$ cat config.mk
export PLATFORM = ihp-sg13g2
export DESIGN_NAME = arbitro_rr_sched
export DESIGN_NICKNAME = d
export VERILOG_FILES = /design/src/rtl/arbitro_rr_sched.sv
export SDC_FILE = /design/constraint.sdc
export NUM_CORES = 1
export LEC_CHECK = 0
export BUFFER_PORTS_ARGS = -buffer_cell sg13g2_buf_2
export CAP_MARGIN = 20
export CORE_UTILIZATION = 46
export CTS_BUF_LIST = sg13g2_buf_4 sg13g2_buf_8 sg13g2_buf_16
export DETAILED_ROUTE_END_ITERATION = 6
export GPL_ROUTABILITY_DRIVEN = 0
export PLACE_DENSITY = 0.77
export REMOVE_ABC_BUFFERS = 1
export SKIP_CTS_REPAIR_TIMING = 1
export SLEW_MARGIN = 0
export SYNTH_ARGS = -nofsm -noshare
export SYNTH_HDL_FRONTEND = slang
export SYNTH_SLANG_ARGS = --single-unit
$ cat constraint.sdc
create_clock -name clk -period 1.8 [get_ports clk]
set_input_delay 0.45 -clock clk [delete_from_list [all_inputs] [get_ports clk]]
set_output_delay 0.45 -clock clk [all_outputs]
set_load 0.05 [all_outputs]
$ cat src/rtl/arbitro_rr_sched.sv
// Round-robin scheduler: moves one word per cycle from four input FIFOs
// to the output FIFO selected by the word's top two bits.
module arbitro_rr_sched #(
    parameter int unsigned DATA_WIDTH = 10,
    parameter int unsigned CNT_WIDTH  = 16
) (
    input  logic                  clk,
    input  logic                  reset_L,
    input  logic                  init,
    input  logic [3:0]            empty_p,
    input  logic [3:0]            almostfull_p,
    input  logic [DATA_WIDTH-1:0] data_in0,
    input  logic [DATA_WIDTH-1:0] data_in1,
    input  logic [DATA_WIDTH-1:0] data_in2,
    input  logic [DATA_WIDTH-1:0] data_in3,
    output logic [3:0]            pop_p,
    output logic [3:0]            push_p,
    output logic [DATA_WIDTH-1:0] data_out,
    output logic [1:0]            state,
    output logic                  idle,
    output logic [CNT_WIDTH-1:0]  words_sent
);

    typedef enum logic [1:0] {
        ST_RESET  = 2'b00,
        ST_INIT   = 2'b01,
        ST_IDLE   = 2'b10,
        ST_ACTIVE = 2'b11
    } state_t;

    state_t                state_q;
    state_t                state_d;
    logic [1:0]            last_q;
    logic                  grant_vld;
    logic [1:0]            grant_idx;
    logic [DATA_WIDTH-1:0] sel_data;
    logic [1:0]            dest;
    logic [3:0]            dest_onehot;
    logic                  eligible;

    assign state = state_q;

    // Round-robin search starting after the last granted port.
    always_comb begin
        logic [1:0] cand;
        pop_p     = 4'b0000;
        grant_vld = 1'b0;
        grant_idx = last_q;
        cand      = last_q;
        eligible  = ((state_q == ST_IDLE) || (state_q == ST_ACTIVE)) &&
                    !init && (almostfull_p == 4'b0000);
        if (eligible) begin
            for (int i = 1; i <= 4; i++) begin
                cand = last_q + 2'(i);
                if (!grant_vld && !empty_p[cand]) begin
                    grant_vld = 1'b1;
                    grant_idx = cand;
                end
            end
        end
        if (grant_vld) begin
            pop_p[grant_idx] = 1'b1;
        end
    end

    // Head word of the granted port and its destination strobe.
    always_comb begin
        sel_data = data_in0;
        case (grant_idx)
            2'd0:    sel_data = data_in0;
            2'd1:    sel_data = data_in1;
            2'd2:    sel_data = data_in2;
            default: sel_data = data_in3;
        endcase
        dest        = sel_data[DATA_WIDTH-1 -: 2];
        dest_onehot = 4'b0001 << dest;
    end

    // Controller next state; init overrides everything except RESET.
    always_comb begin
        state_d = state_q;
        case (state_q)
            ST_RESET: state_d = ST_INIT;
            ST_INIT: begin
                if (!init) state_d = ST_IDLE;
            end
            ST_IDLE: begin
                if (init) begin
                    state_d = ST_INIT;
                end else if ((empty_p != 4'hF) && (almostfull_p == 4'b0000)) begin
                    state_d = ST_ACTIVE;
                end
            end
            ST_ACTIVE: begin
                if (init) begin
                    state_d = ST_INIT;
                end else if ((empty_p == 4'hF) && (push_p == 4'b0000)) begin
                    state_d = ST_IDLE;
                end
            end
            default: state_d = ST_RESET;
        endcase
    end

    // Controller state register and idle flag.
    always_ff @(posedge clk or negedge reset_L) begin
        if (!reset_L) begin
            state_q <= ST_RESET;
            idle    <= 1'b0;
        end else begin
            state_q <= state_d;
            idle    <= (state_d == ST_IDLE) && !grant_vld;
        end
    end

    // Datapath: register popped word, push it next cycle, track rotation.
    always_ff @(posedge clk or negedge reset_L) begin
        if (!reset_L) begin
            push_p   <= 4'b0000;
            data_out <= '0;
            last_q   <= 2'd3;
        end else begin
            if (grant_vld) begin
                push_p   <= dest_onehot;
                data_out <= sel_data;
                last_q   <= grant_idx;
            end else begin
                push_p <= 4'b0000;
                if (state_q == ST_INIT) begin
                    last_q <= 2'd3;
                end
            end
        end
    end

    // Wrapping count of completed pushes, cleared while in INIT.
    always_ff @(posedge clk or negedge reset_L) begin
        if (!reset_L) begin
            words_sent <= '0;
        end else if (state_q == ST_INIT) begin
            words_sent <= '0;
        end else if (push_p != 4'b0000) begin
            words_sent <= words_sent + CNT_WIDTH'(1);
        end
    end

endmodule

$ cat ihp-sg13g2_excerpts/config.mk
# Some lines of ihp-sg13g2/config.mk
# The design's config.mk overrides what is set with ?=.
export DONT_USE_CELLS += \
sg13g2_lgcp_1 \
sg13g2_sighold \
sg13g2_slgcp_1 \
sg13g2_dfrbp_2
export MIN_ROUTING_LAYER    ?= Metal2
export MAX_ROUTING_LAYER    ?= Metal5
$ cat ihp-sg13g2_excerpts/tech.lef
# Some lines of ihp-sg13g2/lef/sg13g2_tech.lef
LAYER Metal2
  TYPE ROUTING ;
  DIRECTION VERTICAL ;
  PITCH 0.48 ;
  WIDTH 0.20 ;
END Metal2
LAYER Metal3
  TYPE ROUTING ;
  DIRECTION HORIZONTAL ;
  PITCH 0.42 ;
  WIDTH 0.20 ;
END Metal3
LAYER Metal4
  TYPE ROUTING ;
  DIRECTION VERTICAL ;
  PITCH 0.48 ;
  WIDTH 0.20 ;
END Metal4
LAYER Metal5
  TYPE ROUTING ;
  DIRECTION HORIZONTAL ;
  PITCH 0.42 ;
  WIDTH 0.20 ;
END Metal5
# Some lines of ihp-sg13g2/lef/sg13g2_stdcell.lef
SITE CoreSite
  CLASS CORE ;
  SIZE 0.48 BY 3.78 ;
END CoreSite
$ cat ihp-sg13g2_excerpts/setRC.tcl
# Some lines of ihp-sg13g2/setRC.tcl
# kohm/um and pF/um, for estimates until the routed wires are extracted.
set_layer_rc -layer Metal2 -resistance 2.53519E-03 -capacitance 1.69121E-04
set_layer_rc -layer Metal3 -resistance 1.54329E-03 -capacitance 1.82832E-04
set_layer_rc -layer Metal4 -resistance 6.31424E-04 -capacitance 1.66454E-04
set_layer_rc -layer Metal5 -resistance 6.84051E-04 -capacitance 8.57431E-05
set_wire_rc -signal -resistance 2.07259E-03 -capacitance 1.73072E-04
set_wire_rc -clock -resistance 2.48603E-03 -capacitance 1.44812E-04
$ cat ihp-sg13g2_excerpts/cells.lib
/* Parts of the Liberty data used for synthesis and timing (excerpt, values as in the source). It
   holds, for a selection of cell families, the type with the most total area after synthesis of the
   first run. It also covers part of the worst setup path after synthesis of the first run. Delay
   tables are given for some arcs of that path, cut to the rows and columns near its slews and
   loads. Other cells, attributes and tables are omitted. */
/* ihp-sg13g2/lib/sg13g2_stdcell_typ_1p20V_25C.lib */
library (sg13g2_stdcell_typ_1p20V_25C) {
  delay_model : table_lookup;
  capacitive_load_unit (1,pf);
  leakage_power_unit : "1pW";
  time_unit : "1ns";
  voltage_unit : "1V";
  nom_temperature : 25;
  nom_voltage : 1.2;
  operating_conditions (sg13g2_stdcell_typ_1p20V_25C) {
    process : 1;
    temperature : 25;
    voltage : 1.2;
  }
  lu_table_template (TIMING_DELAY_7x7ds1) {
    variable_1 : input_net_transition;
    variable_2 : total_output_net_capacitance;
  }
  cell (sg13g2_and2_1) {
    area : 9.072;
    pin (X) {
      direction : "output";
      function : "(A*B)";
      timing () {
        related_pin : "A";
        timing_sense : positive_unate;
        timing_type : combinational;
        cell_rise (TIMING_DELAY_7x7ds1) {
          index_1 ("0.0966, 0.174, 0.3294");
          index_2 ("0.001, 0.0234");
          values ( \
            "0.0984872, 0.168245", \
            "0.119611, 0.190195", \
            "0.149466, 0.222967" \
          );
        }
      }
    }
    pin (A) {
      direction : "input";
      capacitance : 0.00254256;
    }
    pin (B) {
      direction : "input";
      capacitance : 0.00253612;
    }
  }
  cell (sg13g2_and4_1) {
    area : 14.5152;
    pin (X) {
      direction : "output";
      function : "(A*B*C*D)";
      timing () {
        related_pin : "C";
        timing_sense : positive_unate;
        timing_type : combinational;
        cell_rise (TIMING_DELAY_7x7ds1) {
          index_1 ("0.0186, 0.0966, 0.174");
          index_2 ("0.001, 0.0234");
          values ( \
            "0.135677, 0.218892", \
            "0.163985, 0.247489", \
            "0.185561, 0.270213" \
          );
        }
      }
    }
    pin (A) {
      direction : "input";
      capacitance : 0.00236977;
    }
    pin (B) {
      direction : "input";
      capacitance : 0.00249579;
    }
    pin (C) {
      direction : "input";
      capacitance : 0.00249119;
    }
    pin (D) {
      direction : "input";
      capacitance : 0.00249915;
    }
  }
  cell (sg13g2_buf_8) {
    area : 23.5872;
    pin (X) {
      direction : "output";
      function : "A";
      timing () {
        related_pin : "A";
        timing_sense : positive_unate;
        timing_type : combinational;
        cell_rise (TIMING_DELAY_7x7ds1) {
          index_1 ("0.0186, 0.0966");
          index_2 ("0.001, 0.1872");
          values ( \
            "0.0558704, 0.128711", \
            "0.0936785, 0.167695" \
          );
        }
      }
    }
    pin (A) {
      direction : "input";
      capacitance : 0.00856578;
    }
  }
  cell (sg13g2_dfrbpq_1) {
    area : 48.9888;
    cell_leakage_power : 510.516;
    pin (Q) {
      direction : "output";
      function : "IQ";
    }
    pin (CLK) {
      direction : "input";
      capacitance : 0.00276968;
    }
    pin (D) {
      direction : "input";
      capacitance : 0.00141962;
    }
    pin (RESET_B) {
      direction : "input";
      capacitance : 0.00508666;
    }
    ff (IQ,IQN) {
      clear : "RESET_B'";
      clocked_on : "CLK";
      next_state : "D";
    }
  }
  cell (sg13g2_nand3_1) {
    area : 9.072;
    cell_leakage_power : 87.1848;
    pin (Y) {
      direction : "output";
      function : "!(A*B*C)";
    }
    pin (A) {
      direction : "input";
      capacitance : 0.00287977;
    }
    pin (B) {
      direction : "input";
      capacitance : 0.00300949;
    }
    pin (C) {
      direction : "input";
      capacitance : 0.00297917;
    }
  }
  cell (sg13g2_nor2_1) {
    area : 7.2576;
    cell_leakage_power : 82.9235;
    pin (Y) {
      direction : "output";
      function : "!(A+B)";
      timing () {
        related_pin : "A";
        timing_sense : negative_unate;
        timing_type : combinational;
        cell_rise (TIMING_DELAY_7x7ds1) {
          index_1 ("0.0186, 0.0966");
          index_2 ("0.0234, 0.039, 0.0648");
          values ( \
            "0.172917, 0.262696, 0.410879", \
            "0.20404, 0.294121, 0.442904" \
          );
        }
      }
    }
    pin (A) {
      direction : "input";
      capacitance : 0.00304068;
    }
    pin (B) {
      direction : "input";
      capacitance : 0.00291906;
    }
  }
  cell (sg13g2_nor2_2) {
    area : 10.8864;
    pin (Y) {
      direction : "output";
      function : "!(A+B)";
      timing () {
        related_pin : "B";
        timing_sense : negative_unate;
        timing_type : combinational;
        cell_fall (TIMING_DELAY_7x7ds1) {
          index_1 ("0.0186, 0.0966, 0.174");
          index_2 ("0.0234, 0.039");
          values ( \
            "0.0476104, 0.0650549", \
            "0.0870498, 0.10944", \
            "0.112864, 0.141504" \
          );
        }
      }
    }
    pin (A) {
      direction : "input";
      capacitance : 0.00580332;
    }
    pin (B) {
      direction : "input";
      capacitance : 0.00560432;
    }
  }
  cell (sg13g2_nor4_2) {
    area : 21.7728;
    pin (Y) {
      direction : "output";
      function : "!(A+B+C+D)";
      timing () {
        related_pin : "A";
        timing_sense : negative_unate;
        timing_type : combinational;
        cell_rise (TIMING_DELAY_7x7ds1) {
          index_1 ("0.0186, 0.0966, 0.174");
          index_2 ("0.001, 0.0468");
          values ( \
            "0.111204, 0.386114", \
            "0.13666, 0.41212", \
            "0.153314, 0.431654" \
          );
        }
      }
    }
    pin (A) {
      direction : "input";
      capacitance : 0.00575888;
    }
    pin (B) {
      direction : "input";
      capacitance : 0.00571716;
    }
    pin (C) {
      direction : "input";
      capacitance : 0.00567206;
    }
    pin (D) {
      direction : "input";
      capacitance : 0.00553397;
    }
  }
  cell (sg13g2_xor2_1) {
    area : 14.5152;
    cell_leakage_power : 184.817;
    pin (X) {
      direction : "output";
      function : "(A^B)";
    }
    pin (A) {
      direction : "input";
      capacitance : 0.00574527;
    }
    pin (B) {
      direction : "input";
      capacitance : 0.00513561;
    }
  }
}
# [Use of the excerpt's cells after synthesis of the first run]
[synth_cell_usage] cell_type="dfrbpq_1" count=35 total_area_um2=1714.6
[synth_cell_usage] cell_type="nor2_1" count=31 total_area_um2=225.0
[synth_cell_usage] cell_type="nand3_1" count=21 total_area_um2=190.5
[synth_cell_usage] cell_type="xor2_1" count=9 total_area_um2=130.6
[synth_cell_usage] cell_type="and2_1" count=10 total_area_um2=90.7
[synth_cell_usage] cell_type="and4_1" count=5 total_area_um2=72.6
[synth_cell_usage] cell_type="buf_8" count=3 total_area_um2=70.8
[synth_cell_usage] cell_type="nor4_2" count=1 total_area_um2=21.8
[synth_cell_usage] cell_type="nor2_2" count=1 total_area_um2=10.9
[synth_cell_usage] cell_type="other types (24)" count=133 total_area_um2=1427.9
[synth_cell_usage] cell_type="all cells" count=249 total_area_um2=3955.3

# [Slew, load and delay along the worst setup path after synthesis of the first run]
# No wires, ideal clock.
[synth_path_start] kind="input to output" port_arrival_ns=0.4500
[synth_arcs] cell_type="nor4_2" pins="A->Y" edges="fall->rise" input_transition_ns=0.0000 load_cap_pF=0.0139 arc_delay_ns=0.1824 t_out_ns=0.6324
[synth_arcs] cell_type="and2_1" pins="A->X" edges="rise->rise" input_transition_ns=0.1759 load_cap_pF=0.0087 arc_delay_ns=0.1443 t_out_ns=0.7767
[synth_arcs] cell_type="buf_8" pins="A->X" edges="rise->rise" input_transition_ns=0.0530 load_cap_pF=0.0282 arc_delay_ns=0.0833 t_out_ns=0.8600
[synth_arcs] cell_type="and4_1" pins="C->X" edges="rise->rise" input_transition_ns=0.0290 load_cap_pF=0.0087 arc_delay_ns=0.1681 t_out_ns=1.0281
[synth_arcs] cell_type="buf_8" pins="A->X" edges="rise->rise" input_transition_ns=0.0614 load_cap_pF=0.0364 arc_delay_ns=0.0906 t_out_ns=1.1187
[synth_arcs] cell_type="nor2_2" pins="B->Y" edges="rise->fall" input_transition_ns=0.0333 load_cap_pF=0.0346 arc_delay_ns=0.0682 t_out_ns=1.1868
[synth_arcs] cell_type="nor2_1" pins="A->Y" edges="fall->rise" input_transition_ns=0.0961 load_cap_pF=0.0500 arc_delay_ns=0.3573 t_out_ns=1.5442
[synth_path_end] arrival_time_ns=1.5442 required_ns=1.3500 path_slack_ns=-0.1942

==> results by stage, run 1 <==
Final layout:
- From synthesis to final layout, the design area changed by 32.3%.
- The most common library cell in the layout ignoring fill and taps is buf_2.
- The post-route core utilization is between 60% and 70%.
- The top cell types in the final layout, fill and taps aside, are 85 x buf_2, 40 x buf_1, 33 x dfrbpq_1.
- Of the cells placed in the final design, the portion with a size suffix greater than 1 is 30.3%.
- The number of inserted diodes is 0.
- The total number of nets in the final design is about 430.
- The final design area excluding fillers is 5230 um^2.

Logic synthesis:
- The mapped netlist covers around 4000 um^2.
- The number of synthesis warnings is 1.
- By area the synthesized netlist is led by dfrbpq_1 43%, nor2_1 5.7%, nand3_1 4.8%.
- In this run the biggest area consumer among cell types represents 43.3% of the synthesized area.
- The flip-flop cell with the highest count after synthesis is dfrbpq_1.
- The cell count after synthesis came out at 249.
- The biggest area contributor in the post-synthesis netlist is dfrbpq_1.
- The number of distinct library cells after synthesis is 33.
- The fraction of the yosys area taken by sequential cells is 43.3%.
- The number of storage elements in the synthesis netlist is 35.
- After synthesis, the mean cell area works out to 15.9 um^2.

Global routing:
- The number of antenna violations at the first check in global routing is 0.
- The largest net degree at the start of global routing is 9.
- The first global-routing pass estimated 14700 um of wire.
- Across every metal layer, demand over resource in global routing totals 8.18%.
- The sum of overflow across all layers after global routing is 0.
- The number of global-route vias before repair is 2335.

Floorplan:
- After floorplanning, the core was sized to cover around 8400 um^2.
- The total number of placement rows is 24.
- The die footprint is between 15000 and 20000 um^2.
- For this configuration, the core starts out at a cell density of 47.3%.
- The chip width is 128 um.
- The tap cell count is 0.
- The die is 128 um tall.
- For this design the top-level I/O count stands at 88.

Clocking:
- The CTS buffer count is 9.
- The clock passes through at most 2 buffers.
- The clock insertion delay at the later pin of the skew report is 220 ps.
- The maximum level of the CTS H-tree is 3.
- The library cell used as clock root buffer is buf_4.
- Clock tree synthesis found a total of 35 sinks.
- TritonCTS built the clock tree.
- The clock-pin transition on the worst setup and hold timing paths is roughly 40 ps.

Placement:
- In this run the cell area measured after placement is 4930 um^2.
- Summed over all nets, the half-perimeter wirelength after detailed placement is 7890 um.
- The setup slack at placement is -33.9 ps.
- In this run the tool buffered the top-level ports with 87 buffer cells.

Drt:
- The count of antenna-violating nets left after detailed routing is 0.
- The first detailed-routing pass ran for 4 iterations.
- The routed length on Metal3 is approximately 4400 um.
- The detailed-routing wirelength on Metal2 is 4840 um.
- For this run, design rule violations remaining after detail routing come to 0.
- The final routed wire length divided by cell count is 24.8 um.
- The routed layout has 2248 vias.
- Wire segments on Metal4 add up to 278 um in the final route.
- For this block, the initial DRC count from the detailed router was 124.
- After detailed routing, the total wire length is 9510 um.
- The via density per instance is 5.87.

Hold path:
- The launch point of the worst hold path is data_out[8].
- The number of stages on the worst hold path is 2.
- For hold timing, the worst endpoint is data_out[8].
- In this run the worst hold path is classified as reg2reg.

STA:
- The smallest setup slack after layout is 34.7 ps.
- The max-fanout violation count is 0.
- The minimum period implied by the final worst setup slack is 1770 ps.
- Summed over all failing endpoints, the final setup total negative slack is 0 ps.
- The post-route worst hold slack is a little under 300 ps.
- The max-slew violation total from the final report came to 0.
- The portion of the clock cycle consumed by the worst path in the final layout is 98.1%.
- The achievable clock frequency is 0.566 GHz.
- The transition time at the pin with the least slew margin is 255 ps.
- The worst pin sits at a relative slew slack of 89.8%.
- Setup repair after global routing could not meet its margin everywhere.
- The count of final hold-check violations is 0.
- The number of endpoints failing setup at the final stage is 0.
- The clock tree skew after final layout is 6.19 ps.

Setup path:
- The critical path contains buffers and inverters numbering 2 combined.
- The required time of the worst setup path is roughly 1400 ps.
- The delay contributed by the slowest stage of the critical path is between 200 and 300 ps.
- In this run the critical register-to-register path is launched from last_q[0].
- The cell type group with the largest total delay on the critical path is simple AND/OR/NAND/NOR gates.
- The kind of end point of the critical path is an output pin.
- Data on the critical path arrives at its endpoint at roughly 1300 ps.
- The largest individual stage delay along the critical path comes from the cell mux4_1.
- For the worst flop-to-flop path, the logic depth is 8.
- The worst setup path is launched from an input port.
- The critical path goes through buf_2 -> nand2b_1 -> mux4_1 -> nand4_1 -> nand2_2 -> nor2_1 -> buf_4.
- The critical path in this run is classified as in2out.
- Along the worst path, the maximum fanout reaches 5.
- The worst-case register-to-register setup slack is 290 ps.
- The reg-to-reg critical path endpoint is data_out[3].

Job:
- Across the run, the number of max-cap violations was 0.

Status:
- The flow ran to the end, and the final reports show no timing, DRC or antenna violations.

Power and ir drop:
- The power per standard cell area is 347 nW/um^2.
- In this run, the clock network consumes 20.7% of the power.
- The share of total power dissipated in sequential elements is 62.8%.
- The maximum ir drop on the vdd rail is 7450 uV.
- Internal power comes to 0.00143 W.
- The switching power as a share of total power is 21.3%.
- The analysis attributes to net switching a power of about 0.00039 W.
- Summed over all cells, the static leakage comes to 223 nW.
- Of the total power, combinational logic draws about 17%.
==> power groups by stage <==
| stage | logic (W) | clock network, W | registers (W) |
|---|---|---|---|
| 3_5_place_dp | 0.000293 | 0 | 0.00115 |
| 5_1_grt | 0.000319 | 0.000422 | 0.00114 |
| 2_1_floorplan | 0.0000769 | 0 | 0.00124 |
| 4_1_cts | 0.000294 | 0.000387 | 0.00114 |
| 6_report | 0.000300 | 0.000376 | 0.00114 |
| 3_3_place_gp | 0.000289 | 0 | 0.00115 |
==> tightest hold or removal path, cell delays in order, from the launching register on <==
cell and delay [ps]:
dfrbpq_1 190, nand2_1 40, o21ai_1 40
==> area by class of cell <==
cell class | count | area [um^2]
clock buffers | 9 | 131
clock inverters | 5 | 27.2
fillers | 454 | 3130
inverters | 12 | 67.1
multi-input cells | 190 | 2050
flip-flops and latches | 35 | 1720
repair buffers | 132 | 1240
==> logic make-up after synthesis <==
kind of cell    synth area share, %
simple gates                   31.3
compound gates                 10.5
flops                          43.3
buf+inv                        5.50
xor+xnor                       5.50
mux                            3.81
==> cells in the mapped netlist, types with 5 or more instances <==
cell      number
nand4_1        9
nand2b_1       8
a21oi_1        8
xor2_1         9
nand2_1       15
nor2_1        31
dfrbpq_1      35
nand3_1       21
nand3b_1       7
xnor2_1        6
and2_1        10
nor3_1         8
a21o_1         5
and4_1         5
buf_1          7
a221oi_1       8
inv_1         11
o21ai_1       14
==> routing by layer <==
metal   GRT usage (%)  vias up  share of wire, %
Metal1              -     1182                 -
Metal2           20.4     1001                51
Metal3           13.2       63                46
Metal4              0        2               2.9
Metal5              0        -              0.15
==> flip-flops by register name, indices dropped and copies added (netlist names) <==
signal and count:
push_p 4, data_out 10, idle 1, words_sent 16, state 2, last_q 2
==> metrics by stage <==
step | instances | total power, W
floorplan | 237 | 0.00132
global placement | 368 | 0.00144
detailed placement | 368 | 0.00145
CTS | 382 | 0.00182
global route | 383 | 0.00188
finish | 383 | 0.00181
==> worst max-delay path by stage <==
stage,startpoint,cells after the start,to
after floorplan,almostfull_p[2],5,pop_p[0]
after global placement,almostfull_p[2],7,pop_p[2]
after detailed placement,empty_p[3],7,pop_p[2]
after CTS,last_q[0],6,pop_p[2]
after global routing,almostfull_p[1],7,pop_p[2]
final,empty_p[3],7,pop_p[0]
Power figures use the tool's default switching activity.
==> run 2, diff against run 1 <==
- CORE_MARGIN: unset -> 30
- CORE_UTILIZATION: 46 -> 47
- CTS_BUF_LIST: sg13g2_buf_4 sg13g2_buf_8 sg13g2_buf_16 -> sg13g2_buf_4
- PLACE_DENSITY: 0.77 -> 0.79
==> results by stage, run 2 (synthesized netlist as in run 1, its figures left out) <==
Status:
- The run finished with clean final reports.

Final layout:
- The count of filler cells inserted in the layout is 435 (-4.2%).
- The largest registers in the layout are words_sent x16, data_out x10, push_p x4.
- The total number of nets in the final design is 432 (+0.23%).
- The most common library cell in the layout ignoring fill and taps is buf_2.
- In the layout the commonest cells are 86 x buf_2, 42 x buf_1, 35 x dfrbpq_1.
- The share of post-route cells with drive strength above 1 is 28.9% (-1.4 points).
- The number of inserted diodes is 0 (unchanged).
- From synthesis to final layout, the design area changed by 31.7%.
- The flip-flop count of the largest register, all copies and words added came to 16 (unchanged).
- words_sent holds more flip-flops than any other register.

Power and ir drop:
- The maximum ir drop on the vdd rail came to 2360 uV (-68%).
- The leakage power summed over all cells came to 223 nW (-0.23%).
- The power per standard cell area is 347 nW/um^2 (about the same).

Drt:
- The post-route DRC violation count is 0 (unchanged).
- The number of search-and-repair iterations in the first detailed-routing pass is 4 (unchanged).
- The total wirelength of the detailed-routed design is 10200 um (+7.6%).
- The number of design-rule violations left by the first detailed-router iteration was 129 (+4.0%).
- The final routed wire length divided by cell count came to 26.6 um (+7.3%).
- The via density per instance was 5.78 (-1.5%).
- The count of antenna-violating nets left after detailed routing came to 0 (unchanged).
- The total number of vias is 2219 (-1.3%).

STA:
- The number of endpoints failing setup at the final stage was 0 (unchanged).
- The minimum period implied by the final worst setup slack was 1780 ps (+17.4 ps).
- Setup repair after global routing could not meet its margin everywhere.
- The portion of the clock cycle consumed by the worst path in the final layout is 99.0% (+0.97 points).
- The transition time at the pin with the least slew margin is 277 ps (+22.6 ps).
- The max-fanout violation count came to 0 (unchanged).
- The count of final hold-check violations is 0 (unchanged).
- The final sum of negative setup slack is 0 ps (unchanged).
- The smallest setup slack after layout came to 17.2 ps (-17.4 ps).
- The clock tree skew after final layout is 4.62 ps (-1.57 ps).
- The worst slew slack as a fraction of its limit is 88.9% (-0.90 points).
- The achievable clock frequency came to 0.561 GHz (-0.98%).
- The max-slew violation total from the final report is 0 (unchanged).

Clocking:
- The maximum level of the CTS H-tree was 3 (unchanged).
- The number of clock sinks is 35 (unchanged).
- The clock-pin transition on the worst setup and hold timing paths is 40 ps (about the same).
- TritonCTS built the clock tree.
- The clock insertion delay at the later pin of the skew report is 220 ps (about the same).
- The clock tree buffer depth is 2 (unchanged).
- The CTS buffer count is 9 (unchanged).
- CTS placed an instance of buf_4 at the clock tree root.

Hold path:
- The worst hold path terminates at data_out[8].
- The min-delay analysis places its worst path in the category reg2reg.
- The startpoint identified for the worst hold timing path is data_out[8].
- The number of stages on the worst hold path is 2 (unchanged).

Placement:
- The count of input and output buffers is 87 (unchanged).
- The half-perimeter wire length after placement came to 8550 um (+8.4%).
- The setup slack at placement is -24.2 ps (+9.67 ps).

Floorplan:
- The tap cell count came to 0 (unchanged).
- The initial cell density of the core is 47.8% (+0.50 points).
- The placeable core region is 8270 um^2 (-1.0%).
- The top-level port count came to 88 (unchanged).
- The die footprint came to 23000 um^2 (+41%).
- The total number of placement rows is 24 (unchanged).
- The chip width was 152 um (+19%).
- The height of the die is 152 um (+19%).

Global routing:
- The aggregate global-route resource usage is 5.83% (-2.3 points).
- The first-pass GRT wire length came to 15300 um (+3.8%).
- The number of global-route vias before repair is 2286 (-2.1%).
- The number of antenna violations at the first check in global routing is 0 (unchanged).
- The sum of overflow across all layers after global routing is 0 (unchanged).
- The largest net degree at the start of global routing is 9 (unchanged).

Job:
- The number of max-cap violations is 0 (unchanged).

Setup path:
- The largest fanout on the critical path came to 3 (-2).
- The endpoint identified for the worst register-to-register timing path is data_out[1].
- STA classifies the critical path startpoint as an input port.
- The type of the setup path with the least slack is in2out.
- The worst reg-to-reg path cell count is 9 (+1).
- The worst-case register-to-register setup slack is 250 ps (-40 ps).
- The required time of the worst setup path is 1350 ps (about the same).
- The worst setup path is captured at an output pin.
- The critical path arrival is 1330 ps (about the same).
- The worst reg2reg path startpoint is last_q[0].
==> run 2: cell types whose count changed in the layout (fill, tap and decap cells not counted), sizes merged <==
cell  delta
buf      +1
==> run 2: worst max-delay path, cell delays in order <==
cell	delay, ps
buf_2	60
nor4_2	170
buf_2	130
nand3_1	110
or3_1	220
nor2_2	90
buf_8	100
==> run 2: where the power goes <==
part / switching (W) / internal (W) / total, W
sequential: 0.0000209 / 0.00112 / 0.00114
clock: 0.000175 / 0.000191 / 0.000366
combinational: 0.000184 / 0.000116 / 0.000299
==> run 2: worst max path at each step <==
stage / startpoint / end / slack, ps / depth (start not counted)
after CTS: almostfull_p[2] / pop_p[2] / -30 / 7
after global placement: almostfull_p[2] / pop_p[2] / 6 / 7
after global routing: almostfull_p[1] / pop_p[2] / -30 / 7
after floorplan: almostfull_p[2] / pop_p[0] / -490 / 5
final: almostfull_p[3] / pop_p[2] / 20 / 7
after detailed placement: almostfull_p[2] / pop_p[2] / -20 / 7
==> run 2: layout make-up <==
type | instances | area (um^2) | area share (%)
Inverter | 12 | 67.1 | 1.29
Timing Repair Buffer | 133 | 1220 | 23.5
Multi-Input combinational cell | 190 | 2040 | 39.2
Clock inverter | 5 | 27.2 | 0.523
Clock buffer | 9 | 131 | 2.51
Sequential cell | 35 | 1710 | 32.9
==> run 2: per-layer routing <==
layer	track usage [%]	vias to the layer above	wire, um
Metal2	13.2	1004	4950
Metal5	0	-	13
Metal3	10.4	33	5130
Metal4	0	2	137
Metal1	-	1180	-
==> run 2: metrics by stage <==
step	utilization [%]	hold slack [ps]	power [W]	cell area (um^2)	std cells
after global placement	59.3	278	0.00144	4910	367
final	62.9	288	0.00180	5210	384
after CTS	61.3	296	0.00182	5070	381
after floorplan	-	330	0.00132	3800	237
after global routing	62.9	321	0.00188	5210	384
after detailed placement	59.3	284	0.00145	4910	367
==> run 3, diff against run 2 <==
- ABC_AREA: unset -> 1
==> results by stage, run 3 <==
STA:
- The minimum period implied by the final worst setup slack is 1880 ps (+99.5 ps).
- The smallest setup slack after layout is -82.3 ps (-99.5 ps).
- The final sum of negative setup slack is -265 ps (-265 ps).
- The count of final hold-check violations is 0 (unchanged).
- The clock tree skew after final layout is 6.59 ps (+1.97 ps).
- The max-slew violation total from the final report is 0 (unchanged).
- The portion of the clock cycle consumed by the worst path in the final layout is 105% (+5.5 points).
- The achievable clock frequency was 0.531 GHz (-5.3%).
- The max-fanout violation count is 0 (unchanged).
- The worst slew slack as a fraction of its limit is 89.1% (+0.12 points).
- The transition time at the pin with the least slew margin is 274 ps (-3.04 ps).
- The number of endpoints failing setup at the final stage is 4 (+4).
- Setup repair after global routing could not meet its margin everywhere.

Final layout:
- More flip-flops sit in one register than any other, and that register is words_sent.
- The filler-free cell count of the finished design is 435 (+13%).
- The library cell used most frequently in the layout, excluding fill and tap cells, is buf_2.
- The number of inserted diodes is 0 (unchanged).
- The count of filler cells inserted in the layout is 462 (+6.2%).
- The largest registers in the layout are words_sent x16, data_out x10, push_p x4.
- From synthesis to final layout, the design area changed by 32.9%.
- The total number of nets in the final design is 483 (+12%).
- The flip-flop count of the largest register, all copies and words added was 16 (unchanged).
- The area occupied by multi-input gates came to 1930 um^2 (-5.7%).
- The share of post-route cells with drive strength above 1 is 32.2% (+3.3 points).
- The storage element area came to 1720 um^2 (+0.11%).
- In the layout the commonest cells are 87 x buf_2, 53 x nand2_1, 50 x nor2_1.

Power and ir drop:
- The leakage power summed over all cells is 216 nW (-3.1%).
- The maximum ir drop on the vdd rail came to 3250 uV (+38%).
- The power per standard cell area is 353 nW/um^2 (+1.8%).

Setup path:
- The launching element type of the critical path is a flop.
- The critical path goes through buf_8 -> xnor2_1 -> buf_1 -> nand2_2 -> nand2_2 -> nor2_2 -> nand2_2 -> nand2_2 -> nand2_1 -> nand2_2 -> nand2_2 -> nor2_2 -> buf_8.
- The slowest stage of the critical path is the dfrbpq_2 cell.
- In this design, the critical path's most frequently occurring cell is nand2_2.
- The delay contributed by the slowest stage of the critical path was 210 ps (about the same).
- The required time of the worst setup path came to 1350 ps (about the same).
- STA classifies the critical path endpoint as an output pin.
- The critical path arrival was 1430 ps (+100 ps).
- The largest fanout on the critical path was 6 (+3).
- The type of the setup path with the least slack is reg2out.

Hold path:
- The worst hold path belongs to the class reg2reg.

Logic synthesis:
- Sorting the synthesized cells by how often they occur yields 63 x nand2_1, 54 x nor2_1, 36 x inv_1.
- The number of synthesis warnings is 1 (unchanged).
- The number of distinct library cells after synthesis was 24 (-27%).
- The post-synth design cell area is 3910 um^2 (-1.2%).
- The top cell type's share of synthesized area is 43.9% (+0.54 points).
- After synthesis, the cell types taking the most area are dfrbpq_1 44%, nand2_1 12%, nor2_1 10%.
- The number of cells produced by synthesis came to 302 (+21%).
- In the post-synthesis netlist, the cell with the most instances is nand2_1.
- In the synthesized netlist the dominant register cell turns out to be dfrbpq_1.
- The fraction of the yosys area taken by sequential cells came to 43.9% (+0.54 points).
- The number of storage elements in the synthesis netlist is 35 (unchanged).
- The mean post-synth cell area is 12.9 um^2 (-19%).
- The cell accounting for the most synthesized area is dfrbpq_1.

Floorplan:
- The chip width was 151 um (-0.38%).
- The height of the die was 151 um (-0.38%).
- The die footprint is 22900 um^2 (-0.75%).
- The placeable core region is 8230 um^2 (-0.53%).
- The tap cell count is 0 (unchanged).
- The top-level port count is 88 (unchanged).
- The total number of placement rows is 24 (unchanged).
- The initial cell density of the core came to 47.5% (-0.34 points).

Global routing:
- The number of antenna violations at the first check in global routing is 0 (unchanged).
- The first-pass GRT wire length is 15200 um (about the same).
- The sum of overflow across all layers after global routing was 0 (unchanged).
- The number of global-route vias before repair came to 2309 (+1.0%).
- The aggregate global-route resource usage is 6.22% (+0.38 points).
- The largest net degree at the start of global routing is 9 (unchanged).

Status:
- The flow ran to the end, but the final reports show violations.
- The final reports fail on negative setup slack.

Drt:
- The final routed wire length divided by cell count is 24.3 um (-8.7%).
- The post-route DRC violation count is 0 (unchanged).
- The number of design-rule violations left by the first detailed-router iteration is 157 (+22%).
- The number of search-and-repair iterations in the first detailed-routing pass is 4 (unchanged).
- The via density per instance is 5.35 (-7.5%).
- The count of antenna-violating nets left after detailed routing was 0 (unchanged).
- The total number of vias came to 2326 (+4.8%).
- The total wirelength of the detailed-routed design came to 10600 um (+3.4%).

Clocking:
- The number of clock sinks is 35 (unchanged).
- The maximum level of the CTS H-tree is 3 (unchanged).
- The root buffer cell chosen for the clock tree is buf_4.
- The clock insertion delay at the later pin of the skew report was 230 ps (about the same).
- The clock tree buffer depth is 2 (unchanged).
- The CTS buffer count came to 9 (unchanged).
- The clock-pin transition on the worst setup and hold timing paths is 40 ps (about the same).
- TritonCTS built the clock tree.

Placement:
- The total instance count after detailed placement came to 416 (+13%).
- The half-perimeter wire length after placement came to 8760 um (+2.4%).
- The count of input and output buffers is 87 (unchanged).

Job:
- The number of max-cap violations is 0 (unchanged).
[run 3: cell count changes after synthesis, sizes merged, moves of 9 or more]
| cell | delta |
|---|---|
| and2 | -10 |
| nor2 | +26 |
| nand2 | +58 |
| inv | +26 |
| o21ai | -9 |
| nor2b | +11 |
| nand3 | +14 |
| nor3 | +18 |
[run 3: worst paths after layout]
kind	startpoint	to	slack (ps)	cells after the start
max in group asynchronous	reset_L	words_sent[2]	890	3
setup reg to reg	last_q[0]	data_out[6]	120	15
min in group asynchronous	reset_L	data_out[1]	410	1
hold / removal	data_out[8]	data_out[8]	300	2
hold reg to reg	data_out[8]	data_out[8]	300	2
setup / recovery	last_q[0]	pop_p[0]	-80	13
[run 3: layer usage]
layer   wire length [um]  share of wire (%)  vias up  global-route usage, %
Metal3              4750                 45       75                   10.3
Metal2              5450                 51     1003                   15.1
Metal5                 0                  0        -                      0
Metal4               381                3.6        0                      0
Metal1                 -                  -     1248                      -
[run 3: cell families (layout without fill, tap and decap cells)]
group | Yosys count | after routing | share of synthesized area [%]
AOI/OAI and AO/OA | 10 | 10 | 2.51
xor gates and xnor gates | 3 | 3 | 1.11
buffers and inverters | 46 | 179 | 8.08
DFF | 35 | 35 | 43.9
and+or+nand+nor | 208 | 208 | 44.4
[run 3: area by class of cell]
| cell class | count | area share [%] |
|---|---|---|
| Clock buffer | 9 | 2.52 |
| Clock inverter | 5 | 0.524 |
| Inverter | 38 | 4.12 |
| Multi-Input combinational cell | 221 | 37.1 |
| Sequential cell | 35 | 33.1 |
| Timing Repair Buffer | 127 | 22.7 |
[run 3: stage by stage]
step	cell area [um^2]	power, W	util [%]	hold WS, ps	setup WS [ps]
after floorplan	3800	0.00133	-	410	-298
after global routing	5190	0.00190	63.1	326	-206
final	5190	0.00183	63.1	298	-82.3
after detailed placement	4860	0.00147	59.0	292	-126
after global placement	4860	0.00146	59.0	282	-4.14
after CTS	5010	0.00184	60.9	301	-245
[run 3: worst max-delay path, delay by kind of cell, from the launching register on]
| kind | cells | cell delay (ps) |
|---|---|---|
| AND/OR/NAND/NOR | 9 | 590 |
| XOR/XNOR | 1 | 110 |
| buffers and inverters | 3 | 290 |
| flip-flops | 1 | 210 |
[run 3: where the power goes]
part / switching [W] / internal, W
clock network: 0.000186 / 0.000191
registers: 0.0000207 / 0.00113
logic: 0.000200 / 0.000104
